$ cat config.mk
export PLATFORM = ihp-sg13g2
export DESIGN_NAME = read_pointer
export DESIGN_NICKNAME = d
export VERILOG_FILES = /design/src/rtl/read_pointer_pkg.sv /design/src/rtl/read_pointer_gray2bin.sv /design/src/rtl/read_pointer.sv
export SDC_FILE = /design/constraint.sdc
export NUM_CORES = 1
export LEC_CHECK = 0
export ABC_AREA = 0
export BUFFER_PORTS_ARGS = -buffer_cell sg13g2_buf_2
export CORE_MARGIN = 18
export CORE_UTILIZATION = 57
export CTS_BUF_LIST = sg13g2_buf_16
export CTS_CLUSTER_DIAMETER = 50
export DETAILED_ROUTE_END_ITERATION = 7
export PLACE_DENSITY = 0.89
export SETUP_SLACK_MARGIN = 0.05
export SLEW_MARGIN = 20
export SYNTH_ARGS = -nofsm -noshare
export SYNTH_HDL_FRONTEND = slang
export SYNTH_SLANG_ARGS = --single-unit
$ cat constraint.sdc
create_clock -name clk -period 2.05 [get_ports clk]
set_clock_uncertainty 0.2 [all_clocks]
set_input_delay 0.41 -clock clk [delete_from_list [all_inputs] [get_ports clk]]
set_output_delay 0.41 -clock clk [all_outputs]
set_load 0.01 [all_outputs]
$ cat src/rtl/read_pointer_pkg.sv
// Shared definitions for the async FIFO pointer blocks (read_pointer / write_pointer).
package read_pointer_pkg;

    localparam int unsigned DEFAULT_ADDR_WIDTH = 4;
    localparam int unsigned PTR_WIDTH          = DEFAULT_ADDR_WIDTH + 1;

    typedef logic [PTR_WIDTH-1:0] ptr_t;

    // Works at any pointer width up to 32; callers cast the result down to their width.
    function automatic logic [31:0] bin2gray(input logic [31:0] i_bin);
        return i_bin ^ (i_bin >> 1);
    endfunction

endpackage

$ cat src/rtl/read_pointer_gray2bin.sv
// Gray-to-binary converter: each binary bit is the XOR of all Gray bits at or above it.
module read_pointer_gray2bin #(
    parameter int unsigned Width = 5
) (
    input  logic [Width-1:0] i_gray,
    output logic [Width-1:0] o_bin
);

    logic [Width-1:0] w_bin;

    always_comb begin
        w_bin = '0;
        for (int i = 0; i < int'(Width); i++) begin
            w_bin[i] = ^(i_gray >> i);
        end
    end

    assign o_bin = w_bin;

endmodule

$ cat src/rtl/read_pointer.sv
// Read-domain pointer of the async FIFO: advances on accepted reads, produces the Gray pointer
// for the write domain plus empty / almost_empty / fill level / underflow status.
module read_pointer
    import read_pointer_pkg::*;
#(
    parameter int unsigned ADDR_WIDTH          = DEFAULT_ADDR_WIDTH,
    parameter int unsigned ALMOST_EMPTY_THRESH = 2
) (
    input  logic                  clk,
    input  logic                  reset,
    input  logic                  read_en,
    input  logic [ADDR_WIDTH:0]   sync_wr_ptr,
    output logic [ADDR_WIDTH:0]   rd_ptr_gray,
    output logic [ADDR_WIDTH-1:0] rd_addr,
    output logic                  empty,
    output logic                  almost_empty,
    output logic [ADDR_WIDTH:0]   fill_level,
    output logic                  underflow
);

    localparam int unsigned PtrW = ADDR_WIDTH + 1;

    logic [PtrW-1:0] r_rd_bin;
    logic [PtrW-1:0] r_rd_gray;
    logic            r_empty;
    logic            r_almost_empty;
    logic [PtrW-1:0] r_fill;
    logic            r_underflow;

    logic            w_rd_accept;
    logic [PtrW-1:0] w_rd_bin_next;
    logic [PtrW-1:0] w_rd_gray_next;
    logic [PtrW-1:0] w_wr_bin;
    logic [PtrW-1:0] w_fill_next;
    logic            w_empty_next;
    logic            w_almost_empty_next;

    read_pointer_gray2bin #(
        .Width (PtrW)
    ) u_wr_gray2bin (
        .i_gray (sync_wr_ptr),
        .o_bin  (w_wr_bin)
    );

    // Status is computed from the post-advance pointer so the last read asserts empty at once.
    always_comb begin
        w_rd_accept         = read_en && !r_empty;
        w_rd_bin_next       = r_rd_bin + PtrW'(w_rd_accept);
        w_rd_gray_next      = PtrW'(bin2gray(32'(w_rd_bin_next)));
        w_empty_next        = (w_rd_gray_next == sync_wr_ptr);
        w_fill_next         = w_wr_bin - w_rd_bin_next;
        w_almost_empty_next = (w_fill_next <= PtrW'(ALMOST_EMPTY_THRESH));
    end

    always_ff @(posedge clk) begin
        if (reset) begin
            r_rd_bin       <= '0;
            r_rd_gray      <= '0;
            r_empty        <= 1'b1;
            r_almost_empty <= 1'b1;
            r_fill         <= '0;
            r_underflow    <= 1'b0;
        end else begin
            r_rd_bin       <= w_rd_bin_next;
            r_rd_gray      <= w_rd_gray_next;
            r_empty        <= w_empty_next;
            r_almost_empty <= w_almost_empty_next;
            r_fill         <= w_fill_next;
            r_underflow    <= read_en && r_empty;
        end
    end

    assign rd_ptr_gray  = r_rd_gray;
    assign rd_addr      = r_rd_bin[ADDR_WIDTH-1:0];
    assign empty        = r_empty;
    assign almost_empty = r_almost_empty;
    assign fill_level   = r_fill;
    assign underflow    = r_underflow;

endmodule

==> results of run 1 <==
registers in the layout, summed over array words and instances (netlist names):
register      cells
underflow         1
r_rd_bin          5
fill_level        5
rd_ptr_gray       4
empty             1
almost_empty      1
power groups by stage:
| stage | clock [mW] | sequential (mW) | combinational [mW] |
|---|---|---|---|
| 2_1_floorplan | 0 | 0.490 | 0.0932 |
| 3_3_place_gp | 0 | 0.485 | 0.133 |
| 3_5_place_dp | 0 | 0.486 | 0.139 |
| 4_1_cts | 0.477 | 0.484 | 0.142 |
| 5_1_grt | 0.501 | 0.486 | 0.181 |
| 6_report | 0.481 | 0.485 | 0.166 |
final cells by class:
type,instances,area share [%]
tie,17,4.08
inverter,8,1.50
clock inverter,3,0.541
timing repair buffer,53,16.1
clock buffer,5,7.51
multi-input combinational,122,42.6
sequential,17,27.6
through the flow:
| step | hold WS [ns] | TNS (ns) |
|---|---|---|
| final | 0.172 | -0.0574 |
| after global routing | 0.191 | -0.230 |
| after CTS | 0.158 | 0 |
| after detailed placement | 0.123 | -0.0575 |
| after global placement | 0.113 | -0.0159 |
| after floorplan | 0.122 | 0 |
synthesized netlist by cell type, drive strengths merged, types with 2 or more instances:
master	count
nand2b	4
nor2b	4
o21ai	14
nor2	22
a221oi	7
a21oi	9
dfrbpq	17
mux2	2
or2	3
or3	2
a21o	2
buf	10
nor3	2
xor2	8
inv	8
xnor2	12
and3	4
nand3	5
nand3b	2
and2	5
nand4	2
nand2	10
a22oi	2
repair_timing:
item / CTS / global route
setup endpoints to repair: 0 / 2
endpoints found under the hold margin: 0 / 0
resized for setup: 0 / 10
setup buffers: 0 / 12
cell families (layout without fill, tap and decap cells):
group,count (synthesis),after routing
buffers and inverters,18,69
AO/OA/AOI/OAI,34,34
other,1,17
flip-flops,17,17
multiplexers,2,2
XOR/XNOR,20,20
AND/OR/NAND/NOR,66,66
worst min path at each step:
stage,endpoint,slack (ns),cells after the start
4_1_cts,underflow$_SDFF_PP0_,0.16,1
5_1_grt,underflow$_SDFF_PP0_,0.19,1
3_5_place_dp,underflow$_SDFF_PP0_,0.12,1
2_1_floorplan,underflow$_SDFF_PP0_,0.12,1
3_3_place_gp,underflow$_SDFF_PP0_,0.11,1
6_report,underflow$_SDFF_PP0_,0.17,1
per-layer routing:
layer	share of wire [%]	routed length [um]	vias to the layer above	global-route usage (%)
Metal3	41	2480	110	10.1
Metal5	0.18	11	-	0
Metal2	51	3120	702	21.5
Metal4	7.8	475	2	0.404
Metal1	-	-	664	-
==> impl_metrics.tcl, run 1 <==
set metrics [dict create \
    worstRegToRegCells 9 \
    wl_per_cell_um 27.0 \
    critPathSlowestCell "a221oi_1" \
    worstHoldPathType "flip-flop to flip-flop" \
    grt_overflow 0 \
    synth-simple-area-share_pct 25.3 \
    grt_usage_pct 7.60 \
    layout.cells.non_filler 225 \
    initial_core_util_pct 60.6 \
    core_area_sq_mm 0.00383 \
    gp_congestion 0.475 \
    pwr-share-clk_pct 42.5 \
    rows 16 \
    cp.arrival_ns 1.89 \
    yosysSeqAreaShare_pct 35.9 \
    place_ws_ns -0.0575 \
    clock_path_buffers 2 \
    die-area_sq_mm 0.00996 \
    clock_latency_ns 0.13 \
    synth_seq_cells 17 \
    antenna_found_initial 0 \
    htree_levels 2 \
    io_pins 25 \
    syn_area_sq_mm 0.00232 \
    root_buffer "buf_16" \
    placed_area_sq_mm 0.00262 \
    setup_slack_ns -0.0290 \
    ys_types 32 \
    max_freq_mhz 481 \
    port_buffers 24 \
    multi_input_area_sq_mm 0.00129 \
    pwr_density_cell_mw_per_mm2 375 \
    dr_total_vias 1478 \
    max_stage_delay_ns 0.26 \
    cap_violations 0 \
    fin_util_pct 78.8 \
    p_total_mw 1.13 \
    combPwrFrac_pct 14.7 \
    synth_comb_area_leader "simple AND/OR/NAND/NOR gates" \
    worstSetupEndpointType "flip-flop" \
    dr.pass1.iters 4 \
    status "complete, but fails checks" \
    wirelength_um 6080 \
    numCtsBuffers 5 \
    synth_compound_area_share_pct 15.6 \
    worstMarginPinSlew_ns 0.249 \
    drv_fanout 0 \
    nNetsFinal 232 \
    yosysWarnings 1 \
    dieHeight_um 99.8 \
    grt_max_degree 9 \
    finalCritPeriodShare_pct 101 \
    drcViolationCount 0 \
    p_seq_share_pct 42.8 \
    register_area_sq_um 835 \
    yosysTopAreaCell "dfrbpq_1" \
    r2r_start "empty$_SDFF_PP1_" \
    syn_area_per_cell_sq_um 14.7 \
    intPower_uw 907 \
    layout-drive-gt1-share_pct 19.1 \
    muxShareOfSynthArea_pct 1.56 \
    layout_commonest_cell "buf_2" \
    cp_cell_sequence "buf_16 -> nor2b_2 -> buf_1 -> a21oi_2 -> a221oi_1 -> a21oi_2 -> mux2_1 -> a221oi_1 -> xor2_1 -> a21o_1" \
    cts_tree "built" \
    max-slew-margin-rel_pct 90.1 \
    grt_pass1_vias 1266 \
    crit_path_start "read_en" \
    switchingPower_uw 226 \
    n_fill_cell 133 \
    viasPerCell 6.57 \
    switching_share_pct 20.0 \
    clk_pin_slew_ns 0.02 \
    finalCriticalPeriod_ns 2.08 \
    finish.instance_area_sq_mm 0.00302 \
    dp_cells 205 \
    worst-path-stages 10 \
    required_ns 1.86 \
    p_leak_nw 79.9 \
    setup_violations 2 \
    crit_fanout 4 \
    final_cell_mix "27 x buf_2, 23 x buf_1, 22 x nor2_1" \
    drtIter0Drc 275 \
    crit_type "primary input to flip-flop" \
    ys_top_cells_by_area "dfrbpq_1 36%, xnor2_1 7.5%, nor2_1 6.9%" \
    crit_buf_inv 2 \
    grt_setup_unrepaired "yes" \
    final_hold_viol_count 0 \
    area_delta_synth_final_pct 30.2 \
    diodes 0 \
    min_from "empty$_SDFF_PP1_" \
    post-dp-hpwl_um 3540 \
    rrSetupSlack_ns 0.10 \
    die_x_um 99.8 \
    synthXorXnorAreaFrac_pct 12.5 \
    ir_drop_mv 3.01 \
    drtAntennaViolNets 0 \
    syn_inst 158 \
    tap_cells 0 \
    cts_hold_buf 0 \
    synth_top_area_share_pct 35.9 \
    violations "setup timing" \
    critPathCapture "almost_empty$_SDFF_PP1_" \
    clkSinkCount 17 \
    path_delay_family "compound AO/OA/AOI/OAI gates" \
    critPathLaunchType "primary input" \
    drv_slew 0 \
    grt_pass1_wl_um 8240 \
    synthFlopType "dfrbpq_1" \
    rr_endpoint "almost_empty$_SDFF_PP1_" \
]
Note: power is estimated with default switching activity, not from simulation.
==> run 2, diff against run 1 <==
Settings changed: PLACE_DENSITY 0.89 to unset, PLACE_DENSITY_LB_ADDON set to 0.3.
==> run 2 against run 1 <==
Effect of this change: the flow now finishes without violations; sequential share of layout area up 0.26 points; global-route usage down 0.50 points; clock power up 0.8%; core utilization down 0.90 points; design area down 1.1%; critical path depth up 1; via count down 13%; worst hold slack worse by 0.0049 ns; non-clock buffer count down 4; clock-buffer cell count unchanged; setup slack better by 0.074 ns; critical path type unchanged; largest power group is now the clock network; highest routed layer is now Metal4.
==> impl_metrics.tcl, run 2 (synthesis gave the netlist of run 1 again) <==
set metrics [dict create \
    final_hold_viol_count 0 \
    nNetsFinal 228 \
    critPathLaunchType "primary input" \
    crit_type "primary input to flip-flop" \
    grt_max_degree 9 \
    wirelength_um 5150 \
    grt_pass1_vias 1261 \
    layout-drive-gt1-share_pct 18.1 \
    clkSinkCount 17 \
    viasPerCell 5.84 \
    core_area_sq_mm 0.00383 \
    root_buffer "buf_16" \
    pwr_density_cell_mw_per_mm2 375 \
    area_delta_synth_final_pct 28.7 \
    wl_per_cell_um 23.3 \
    metal3WireLength_um 2110 \
    initial_core_util_pct 60.6 \
    finalCriticalPeriod_ns 2.00 \
    layout.cells.non_filler 221 \
    n_fill_cell 161 \
    grt_setup_unrepaired "yes" \
    clock_latency_ns 0.13 \
    cap_violations 0 \
    drv_fanout 0 \
    cts_tree "built" \
    final_cell_mix "24 x buf_2, 22 x buf_1, 21 x nor2_1" \
    grt_overflow 0 \
    cp.arrival_ns 1.82 \
    io_pins 25 \
    setup_violations 0 \
    max-slew-margin-rel_pct 90.8 \
    clk_pin_slew_ns 0.02 \
    dieHeight_um 99.8 \
    tap_cells 0 \
    diodes 0 \
    gp_congestion 0.452 \
    worstHoldPathType "flip-flop to flip-flop" \
    grt_usage_pct 7.10 \
    antenna_found_initial 0 \
    wl_metal2_um 2770 \
    rows 16 \
    worstMarginPinSlew_ns 0.230 \
    die-area_sq_mm 0.00996 \
    drtIter0Drc 135 \
    fin_util_pct 77.9 \
    register_area_sq_um 833 \
    dr_total_vias 1290 \
    htree_levels 2 \
    multi_input_area_sq_mm 0.00129 \
    numCtsBuffers 5 \
    layout_commonest_cell "buf_2" \
    finalCritPeriodShare_pct 97.8 \
    crit_fanout 7 \
    cts_hold_buf 0 \
    clock_path_buffers 2 \
    ir_drop_mv 0.853 \
    drv_slew 0 \
    finish.instance_area_sq_mm 0.00299 \
    p_leak_nw 76.1 \
    placed_area_sq_mm 0.00264 \
    port_buffers 24 \
    wl_metal4_um 271 \
    worstSetupEndpointType "flip-flop" \
    grt_pass1_wl_um 7770 \
    dp_cells 208 \
    die_x_um 99.8 \
    drtAntennaViolNets 0 \
    max_freq_mhz 499 \
    status "finished, final reports clean" \
    post-dp-hpwl_um 3540 \
    dr.pass1.iters 4 \
    required_ns 1.87 \
    drcViolationCount 0 \
]
[run 2: layer usage]
metal   vias to the layer above  part of all wire (%)  GRT usage, %
Metal5                        -                     0             0
Metal3                       51                    41          10.1
Metal4                        0                   5.3             0
Metal1                      655                     -             -
Metal2                      584                    54          19.5
[run 2: cell type report]
cell class | count | area share (%)
multi-input cells | 122 | 43.2
tie cells | 17 | 4.13
clock buffers | 5 | 7.59
clock inverters | 3 | 0.547
flip-flops and latches | 17 | 27.9
repair buffers | 49 | 15.1
inverters | 8 | 1.52
[run 2: through the flow]
stage          power (mW)  setup WS [ns]  hold WS, ns  setup TNS [ns]
2_1_floorplan       0.583          0.122        0.122               0
3_3_place_gp        0.621        -0.0289        0.118         -0.0289
3_5_place_dp        0.625        -0.0431        0.133         -0.0431
4_1_cts              1.10         0.0801        0.167               0
5_1_grt              1.16        -0.0449        0.187         -0.0872
6_report             1.12         0.0453        0.168               0
[run 2: final timing paths]
path | start | end | slack [ns] | cells after the start
max | read_en | fill_level[4]$_SDFF_PP0_ | 0.05 | 11
min | empty$_SDFF_PP1_ | underflow$_SDFF_PP0_ | 0.17 | 1
max reg2reg | r_rd_bin[1]$_SDFF_PP0_ | fill_level[4]$_SDFF_PP0_ | 0.11 | 11
min reg2reg | empty$_SDFF_PP1_ | underflow$_SDFF_PP0_ | 0.17 | 1
[run 2: power breakdown]
part	internal (mW)	switching [mW]
clock	0.359	0.126
combinational	0.0676	0.0844
sequential	0.477	0.00641
total	0.903	0.217
[run 2: what timing repair did]
action	4_1_cts	5_1_grt
setup buffers	0	5
endpoints found under the setup margin	0	2
resized for setup	0	10
[run 2: critical path, cell delays in order]
cell and delay [ns]:
buf_16 0.05, nor2b_2 0.18, o21ai_1 0.09, a221oi_1 0.18, buf_1 0.12, mux2_1 0.16, mux2_1 0.11, a221oi_1 0.21
xor2_1 0.18, buf_1 0.10, nor2_2 0.03
==> run 3, diff against run 2 <==
Settings changed: CORE_UTILIZATION 57 to 42.
==> run 3 against run 2 <==
Effect of this change: highest routed layer unchanged; largest cell class unchanged; core utilization fell by 21 points; clock power down 3%; critical endpoint is now almost_empty$_SDFF_PP1_; setup slack better by 0.073 ns; first-iteration DRC count shrank 13%; global-route usage is 2.0 points lower; cell count up 3.2%.
==> impl_metrics.tcl, run 3 (synthesis gave the netlist of run 1 again) <==
set metrics [dict create \
    required_ns 1.86 \
    die_x_um 110 \
    drv_slew 0 \
    rows 19 \
    clk_pin_slew_ns 0.02 \
    finalCriticalPeriod_ns 1.93 \
    grt_overflow 0 \
    wl_metal2_um 2450 \
    area_delta_synth_final_pct 30.0 \
    cap_violations 0 \
    grt_setup_unrepaired "yes" \
    cts_tree "built" \
    cp.arrival_ns 1.75 \
    port_buffers 24 \
    max_freq_mhz 518 \
    core_area_sq_mm 0.00531 \
    clock_latency_ns 0.13 \
    critPathLaunchType "primary input" \
    metal3WireLength_um 1860 \
    layout.cells.non_filler 228 \
    nNetsFinal 235 \
    dp_cells 211 \
    worstMarginPinSlew_ns 0.243 \
    gp_congestion 0.472 \
    drv_fanout 0 \
    final_cell_mix "30 x buf_1, 25 x buf_2, 22 x nor2_1" \
    clkSinkCount 17 \
    finalCritPeriodShare_pct 94.2 \
    numCtsBuffers 5 \
    finish.instance_area_sq_mm 0.00302 \
    worstHoldPathType "flip-flop to flip-flop" \
    tap_cells 0 \
    setup_violations 0 \
    ir_drop_mv 0.768 \
    crit_fanout 3 \
    grt_usage_pct 5.07 \
    n_fill_cell 309 \
    grt_pass1_wl_um 7110 \
    layout_commonest_cell "buf_1" \
    htree_levels 2 \
    worstRegToRegCells 9 \
    layout-drive-gt1-share_pct 16.2 \
    grt_pass1_vias 1216 \
    pwr_density_cell_mw_per_mm2 365 \
    wl_per_cell_um 19.5 \
    dieHeight_um 110 \
    die-area_sq_mm 0.0122 \
    final_hold_viol_count 0 \
    dr_total_vias 1244 \
    crit_type "primary input to flip-flop" \
    wl_metal4_um 150 \
    io_pins 25 \
    post-dp-hpwl_um 3520 \
    initial_core_util_pct 43.7 \
    status "finished, final reports clean" \
    root_buffer "buf_16" \
    max-slew-margin-rel_pct 90.3 \
    drtIter0Drc 118 \
    cts_hold_buf 0 \
    grt_max_degree 9 \
    wirelength_um 4460 \
    diodes 0 \
    holdPathStages 1 \
    placed_area_sq_mm 0.00267 \
    drtAntennaViolNets 0 \
    viasPerCell 5.46 \
    highest_layer "Metal4" \
    antenna_found_initial 0 \
    dr.pass1.iters 4 \
    worstSetupEndpointType "flip-flop" \
    drcViolationCount 0 \
    p_leak_nw 160 \
    clock_path_buffers 2 \
]
run 3: cell types whose count changed in the layout (fill, tap and decap cells not counted), sizes merged:
cell / before / now
buf: 54 / 61
run 3: power by group:
part | total (mW) | internal [mW] | switching [mW]
registers | 0.483 | 0.477 | 0.00576
clock network | 0.469 | 0.358 | 0.111
logic | 0.148 | 0.0667 | 0.0817
total | 1.10 | 0.902 | 0.198
run 3: per-stage QoR:
| step | utilization (%) | setup slack [ns] | hold WS (ns) | setup TNS (ns) | power, mW |
|---|---|---|---|---|---|
| after floorplan | - | 0.122 | 0.122 | 0 | 0.583 |
| after global placement | 50.2 | 0.00653 | 0.121 | 0 | 0.623 |
| after detailed placement | 50.2 | -0.0397 | 0.120 | -0.0397 | 0.626 |
| after CTS | 54.8 | 0.0892 | 0.128 | 0 | 1.10 |
| after global routing | 56.8 | -0.00679 | 0.148 | -0.00679 | 1.14 |
| final | 56.8 | 0.118 | 0.124 | 0 | 1.10 |
run 3: cell type report:
cell class | count | area, sq um | share of cell area (%)
Sequential cell | 17 | 833 | 27.6
Inverter | 8 | 45.4 | 1.50
Clock buffer | 5 | 227 | 7.52
Multi-Input combinational cell | 122 | 1280 | 42.5
Timing Repair Buffer | 56 | 490 | 16.2
Clock inverter | 3 | 16.3 | 0.541
Tie cell | 17 | 123 | 4.09
run 3: critical path, cell delays in order:
cell and delay (ns):
buf_16 0.05, buf_1 0.08, nand3b_1 0.13, buf_1 0.12, nor3_2 0.10, xor2_1 0.11
mux2_1 0.14, mux2_1 0.13, a221oi_1 0.18, xor2_1 0.18, a21o_1 0.12
run 3: final timing paths:
kind | startpoint | to | slack [ns]
setup reg to reg | r_rd_bin[1]$_SDFF_PP0_ | almost_empty$_SDFF_PP1_ | 0.20
setup / recovery | read_en | almost_empty$_SDFF_PP1_ | 0.12
hold reg to reg | empty$_SDFF_PP1_ | underflow$_SDFF_PP0_ | 0.12
hold / removal | empty$_SDFF_PP1_ | underflow$_SDFF_PP0_ | 0.12
run 3: metal layers:
layer	up-vias	GRT usage, %
Metal4	0	0
Metal5	-	0
Metal3	28	7.37
Metal2	548	13.8
Metal1	668	-
run 3: repair_timing:
| action | in CTS | in global routing |
|---|---|---|
| gates resized for setup | 0 | 4 |
| setup buffers | 0 | 9 |
| endpoints found under the hold margin | 0 | 0 |
| setup endpoints to repair | 0 | 2 |
